### config.mk
export PLATFORM = asap7
export DESIGN_NAME = matrix_operand_loader
export DESIGN_NICKNAME = d
export VERILOG_FILES = /design/src/rtl/matrix_operand_loader.sv
export SDC_FILE = /design/constraint.sdc
export NUM_CORES = 1
export LEC_CHECK = 0
export ABC_AREA = 1
export ABC_CLOCK_PERIOD_IN_PS = 280
export BUFFER_PORTS_ARGS = -buffer_cell BUFx2_ASAP7_75t_R
export CAP_MARGIN = 20
export CORE_ASPECT_RATIO = 1.4
export CORE_UTILIZATION = 40
export CORNER = TC
export DETAILED_ROUTE_END_ITERATION = 8
export HOLD_SLACK_MARGIN = 5.0
export PLACE_DENSITY_LB_ADDON = 0.25
export SYNTH_ARGS = -nofsm -noshare
export SYNTH_HDL_FRONTEND = slang
export SYNTH_SLANG_ARGS = --single-unit
### constraint.sdc
# times in ps, capacitances in fF
create_clock -name clock -period 280 [get_ports clock]
set_input_delay 56 -clock clock [delete_from_list [all_inputs] [get_ports clock]]
set_output_delay 56 -clock clock [all_outputs]
set_load 0.5 [all_outputs]
### src/rtl/matrix_operand_loader.sv
// matrix_operand_loader: streams operands row-major into the A then B stores of the matrix multiplier and starts it
//   clock, reset             : rising-edge clock, synchronous active-high reset
//   load_start               : one-cycle load request, honoured only in IDLE
//   in_valid/in_ready/in_data: operand element stream
//   a_wr_*                   : A store write port (row i, column k)
//   b_wr_*                   : B store write port (row k, column j)
//   mm_start/mm_done         : multiplier start pulse / completion pulse
//   busy/done                : not-idle flag / one-cycle load-complete pulse
module matrix_operand_loader #(
    parameter int DATA_WIDTH             = 8,
    parameter int FIRST_MATRIX_ROW_SIZE  = 20,
    parameter int MATRIX_SIZE            = 10,
    parameter int SECOND_MATRIX_COL_SIZE = 30,
    parameter int ROW_W = $clog2(FIRST_MATRIX_ROW_SIZE > MATRIX_SIZE ? FIRST_MATRIX_ROW_SIZE : MATRIX_SIZE),
    parameter int COL_W = $clog2(MATRIX_SIZE > SECOND_MATRIX_COL_SIZE ? MATRIX_SIZE : SECOND_MATRIX_COL_SIZE)
) (
    input  logic                  clock,
    input  logic                  reset,
    input  logic                  load_start,
    input  logic                  in_valid,
    input  logic [DATA_WIDTH-1:0] in_data,
    output logic                  in_ready,
    output logic                  a_wr_en,
    output logic [ROW_W-1:0]      a_wr_row,
    output logic [COL_W-1:0]      a_wr_col,
    output logic [DATA_WIDTH-1:0] a_wr_data,
    output logic                  b_wr_en,
    output logic [ROW_W-1:0]      b_wr_row,
    output logic [COL_W-1:0]      b_wr_col,
    output logic [DATA_WIDTH-1:0] b_wr_data,
    output logic                  mm_start,
    input  logic                  mm_done,
    output logic                  busy,
    output logic                  done
);
    typedef enum logic [2:0] {IDLE, LOAD_A, LOAD_B, FLUSH, START, WAIT} state_e;

    localparam logic [ROW_W-1:0] A_ROW_LAST = ROW_W'(FIRST_MATRIX_ROW_SIZE - 1);
    localparam logic [COL_W-1:0] A_COL_LAST = COL_W'(MATRIX_SIZE - 1);
    localparam logic [ROW_W-1:0] B_ROW_LAST = ROW_W'(MATRIX_SIZE - 1);
    localparam logic [COL_W-1:0] B_COL_LAST = COL_W'(SECOND_MATRIX_COL_SIZE - 1);

    state_e                state_q, state_d;
    logic [ROW_W-1:0]      row_q, row_d;
    logic [COL_W-1:0]      col_q, col_d;
    logic                  a_en_q, a_en_d, b_en_q, b_en_d, done_q, done_d;
    logic [ROW_W-1:0]      a_row_q, a_row_d, b_row_q, b_row_d;
    logic [COL_W-1:0]      a_col_q, a_col_d, b_col_q, b_col_d;
    logic [DATA_WIDTH-1:0] a_data_q, a_data_d, b_data_q, b_data_d;
    logic                  beat, in_a, col_last, row_last;

    assign in_ready = (state_q == LOAD_A) || (state_q == LOAD_B);
    assign beat     = in_valid && in_ready;
    assign in_a     = state_q == LOAD_A;
    assign col_last = in_a ? (col_q == A_COL_LAST) : (col_q == B_COL_LAST);
    assign row_last = in_a ? (row_q == A_ROW_LAST) : (row_q == B_ROW_LAST);

    assign a_wr_en   = a_en_q;
    assign a_wr_row  = a_row_q;
    assign a_wr_col  = a_col_q;
    assign a_wr_data = a_data_q;
    assign b_wr_en   = b_en_q;
    assign b_wr_row  = b_row_q;
    assign b_wr_col  = b_col_q;
    assign b_wr_data = b_data_q;
    assign mm_start  = state_q == START;
    assign busy      = state_q != IDLE;
    assign done      = done_q;

    always_comb begin
        state_d  = state_q;
        row_d    = row_q;
        col_d    = col_q;
        a_en_d   = 1'b0;
        b_en_d   = 1'b0;
        done_d   = 1'b0;
        a_row_d  = a_row_q;
        a_col_d  = a_col_q;
        a_data_d = a_data_q;
        b_row_d  = b_row_q;
        b_col_d  = b_col_q;
        b_data_d = b_data_q;
        case (state_q)
            IDLE:  state_d = load_start ? LOAD_A : IDLE;
            LOAD_A, LOAD_B: begin
                if (beat) begin
                    // index/data registers only move on a beat so they hold between writes
                    if (in_a) begin
                        a_en_d   = 1'b1;
                        a_row_d  = row_q;
                        a_col_d  = col_q;
                        a_data_d = in_data;
                    end else begin
                        b_en_d   = 1'b1;
                        b_row_d  = row_q;
                        b_col_d  = col_q;
                        b_data_d = in_data;
                    end
                    col_d = col_last ? '0 : col_q + COL_W'(1);
                    if (col_last) begin
                        row_d = row_last ? '0 : row_q + ROW_W'(1);
                        if (row_last) state_d = in_a ? LOAD_B : FLUSH;
                    end
                end
            end
            // the final B write is on the port during FLUSH, so START follows it by one cycle
            FLUSH: state_d = START;
            START: state_d = WAIT;
            WAIT: begin
                state_d = mm_done ? IDLE : WAIT;
                done_d  = mm_done;
            end
            default: state_d = IDLE;
        endcase
    end

    always_ff @(posedge clock) begin
        if (reset) begin
            state_q  <= IDLE;
            row_q    <= '0;
            col_q    <= '0;
            a_en_q   <= 1'b0;
            b_en_q   <= 1'b0;
            done_q   <= 1'b0;
            a_row_q  <= '0;
            a_col_q  <= '0;
            a_data_q <= '0;
            b_row_q  <= '0;
            b_col_q  <= '0;
            b_data_q <= '0;
        end else begin
            state_q  <= state_d;
            row_q    <= row_d;
            col_q    <= col_d;
            a_en_q   <= a_en_d;
            b_en_q   <= b_en_d;
            done_q   <= done_d;
            a_row_q  <= a_row_d;
            a_col_q  <= a_col_d;
            a_data_q <= a_data_d;
            b_row_q  <= b_row_d;
            b_col_q  <= b_col_d;
            b_data_q <= b_data_d;
        end
    end
endmodule

==> impl_metrics.yaml <==
status:
  status: "completed"
cells_and_area:
  antenna_cells_inserted: 0
  fill_cells: 484
  areaGrowthSynthToFinish_pct: 20.39
  utilization_pct: 49.18
  stdcell_count: 428
  num-nets-final: 358
  drive_above_1_share_pct: 45.66
setup_path:
  cp_top_family: "flip-flops"
  critPathArrivalTime_ps: 213
  crit_buf_inv: 2
  cp.required_ps: 224
  cp-end-kind: "primary output"
  cp_max_fo: 5
  start_kind: "flip-flop"
  cp_slowest_cell: "DFFHQNx2"
  cp_cell_sequence: "BUFx3 > AND2x2 > NAND2x1 > BUFx2"
  cpPeakStageDelay_ps: 70
  crit_type: "reg -> out"
global_routing:
  grt_util_all_layers_pct: 6.233
  grt_pass1_wl_mm: 1.061
  grt_max_degree: 42
  grt_pass1_vias: 2332
  grt-ovfl-total: 0
floorplanning:
  die_area_um2: 132.2
  ioPinCount: 55
  die_height_um: 13.21
  core_um2: 87.87
  fp-row-count: 41
  initial_core_util_pct: 40.85
  fp.dieW_um: 10.01
logic_synthesis:
  syn_inst: 283
  synth_warnings: 1
  synthesis.area_um2: 35.90
  synth_seq_area_share_pct: 42.24
  synth_seq_cells: 52
  synth_nets: 296
  ys_types: 26
  synth_area_per_cell_um2: 0.1268
cts:
  root_buffer: "BUFx4"
  insertion_delay_ps: 59
  clk_pin_slew_ps: 28
  cts_tree: "done"
  cts_buffers: 5
  postCtsHoldBufs: 0
  cts_max_level: 2
  clock_path_buffers: 2
  cts.sinks: 52
sta:
  timing.fmax_mhz: 3711
  slew-limit-headroom_pct: 67.00
  final_max_slew_viol_count: 0
  setup_violations: 0
  finalHoldViolCount: 0
  final.setup_skew_ps: 3.355
  layout_setup_ws_ps: 10.53
  period_needed_ps: 269.5
  rsz0062_at_grt: "no"
  worst_slew_pin_slew_ps: 105.6
  fin_tns_setup_ps: 0
  period_share_pct: 96.24
placement:
  preCtsSetupSlack_ps: 20.94
  place_hpwl_um: 469.9
  place.gp.congestion: 0.5003
  dp_cells: 415
  io_buffer_count: 54
route:
  post-route-drc-count: 0
  avgRoutedWirePerCell_um: 1.481
  detail_route.iter0.violations: 43
  ant_nets: 0
  num_vias: 2429
  routed_via_density: 5.675
  drt_wl_total_um: 634
  drt_pre_antenna_iters: 3
flow_run:
  drv_cap: 0
power:
  p_leak_nw: 41.54
  pwr_density_cell_nw_per_um2: 9752
  ir_worst_vdd_v: 0.003056
  power_mw: 0.4214
hold_path:
  hold_path.class: "in -> reg"
registers in the layout (all words and copies together), names as in the netlist:
name and count:
b_wr_col 5, a_wr_row 5, col_q 5, a_wr_data 8
b_wr_row 5, a_wr_col 5, a_wr_en 1, b_wr_data 8
b_wr_en 1, row_q 5, done 1, state_q 3
report_power, final:
group | internal (mW) | switching, mW
combinational | 0.0338 | 0.0327
sequential | 0.231 | 0.00711
clock | 0.0471 | 0.0695
total | 0.312 | 0.109
per-layer routing:
| metal | GRT usage, % | routed length, µm |
|---|---|---|
| M2 | 12.81 | 248 |
| M3 | 12.62 | 308 |
| M4 | 2.084 | 48 |
| M5 | 2.930 | 29 |
| M6 | 0 | 0 |
| M7 | 0 | 0 |
final cells by class:
class | instances | area, µm² | area share [%]
clock inverters | 1 | 0.07290 | 0.1687
well taps | 82 | 2.391 | 5.533
multi-input cells | 158 | 16.77 | 38.80
inverters | 61 | 2.843 | 6.579
clock buffers | 7 | 0.7436 | 1.721
flip-flops and latches | 52 | 15.21 | 35.19
repair buffers | 67 | 5.190 | 12.01
Yosys cell counts (all sizes together):
cell / count / area share [%]
AND2: 6 / 1.5
AND3: 7 / 1.7
AND5: 1 / 0.32
AO21: 7 / 1.7
AOI21: 10 / 3.2
BUF: 12 / 3.5
DFFHQN: 52 / 42
INV: 61 / 7.9
NAND2: 35 / 8.9
NAND3: 2 / 1.6
NOR2: 13 / 3.5
NOR3: 1 / 0.81
OA21: 36 / 10
OA211: 19 / 6.2
OAI21: 5 / 1.6
OR3: 10 / 2.4
XNOR2: 1 / 0.45
XOR2: 5 / 2.2
worst paths after layout:
path	slack, ps	startpoint	to	depth (start not counted)
max reg2reg	15	state_q[0]$_SDFFE_PP0P_	col_q[2]$_SDFFE_PP0P_	8
max	11	state_q[1]$_SDFFE_PP0P_	busy	4
min reg2reg	66	b_wr_data[5]$_SDFFE_PP0P_	b_wr_data[5]$_SDFFE_PP0P_	2
min	20	mm_done	done$_SDFF_PP0_	2
stage by stage:
stage                     instance area (µm²)  hold WS, ps
final                                   43.22        20.30
after global routing                    43.22        17.85
after CTS                               43.13        18.45
after detailed placement                41.80        67.12
after global placement                  41.80        67.16
after floorplan                         35.90        66.72
what timing repair did:
item	in CTS	in global routing
resized for setup	5	0
cloned	0	0
setup buffers	4	1
pin swaps	1	0
setup endpoints to repair	1	1
cell usage in the layout, fill, tap and decap left out, types with 7 or more instances in the layout:
cell type	Yosys	final
OA211x2	19	19
NOR2x1	11	9
OA21x2	36	36
AND3x1	7	7
NAND2x1	33	33
AO21x1	7	7
BUFx3	2	11
AOI21x1	10	10
INVx1	57	57
DFFHQNx1	52	49
BUFx2	7	54
OR3x1	10	10
cell families after synthesis:
group	share of synthesized area [%]
AOI/OAI and AO/OA	22.99
DFF	42.24
buffers and inverters	11.37
xor gates and xnor gates	2.681
and+or+nand+nor	20.71
No activity file was read; power rests on OpenSTA's default activity.
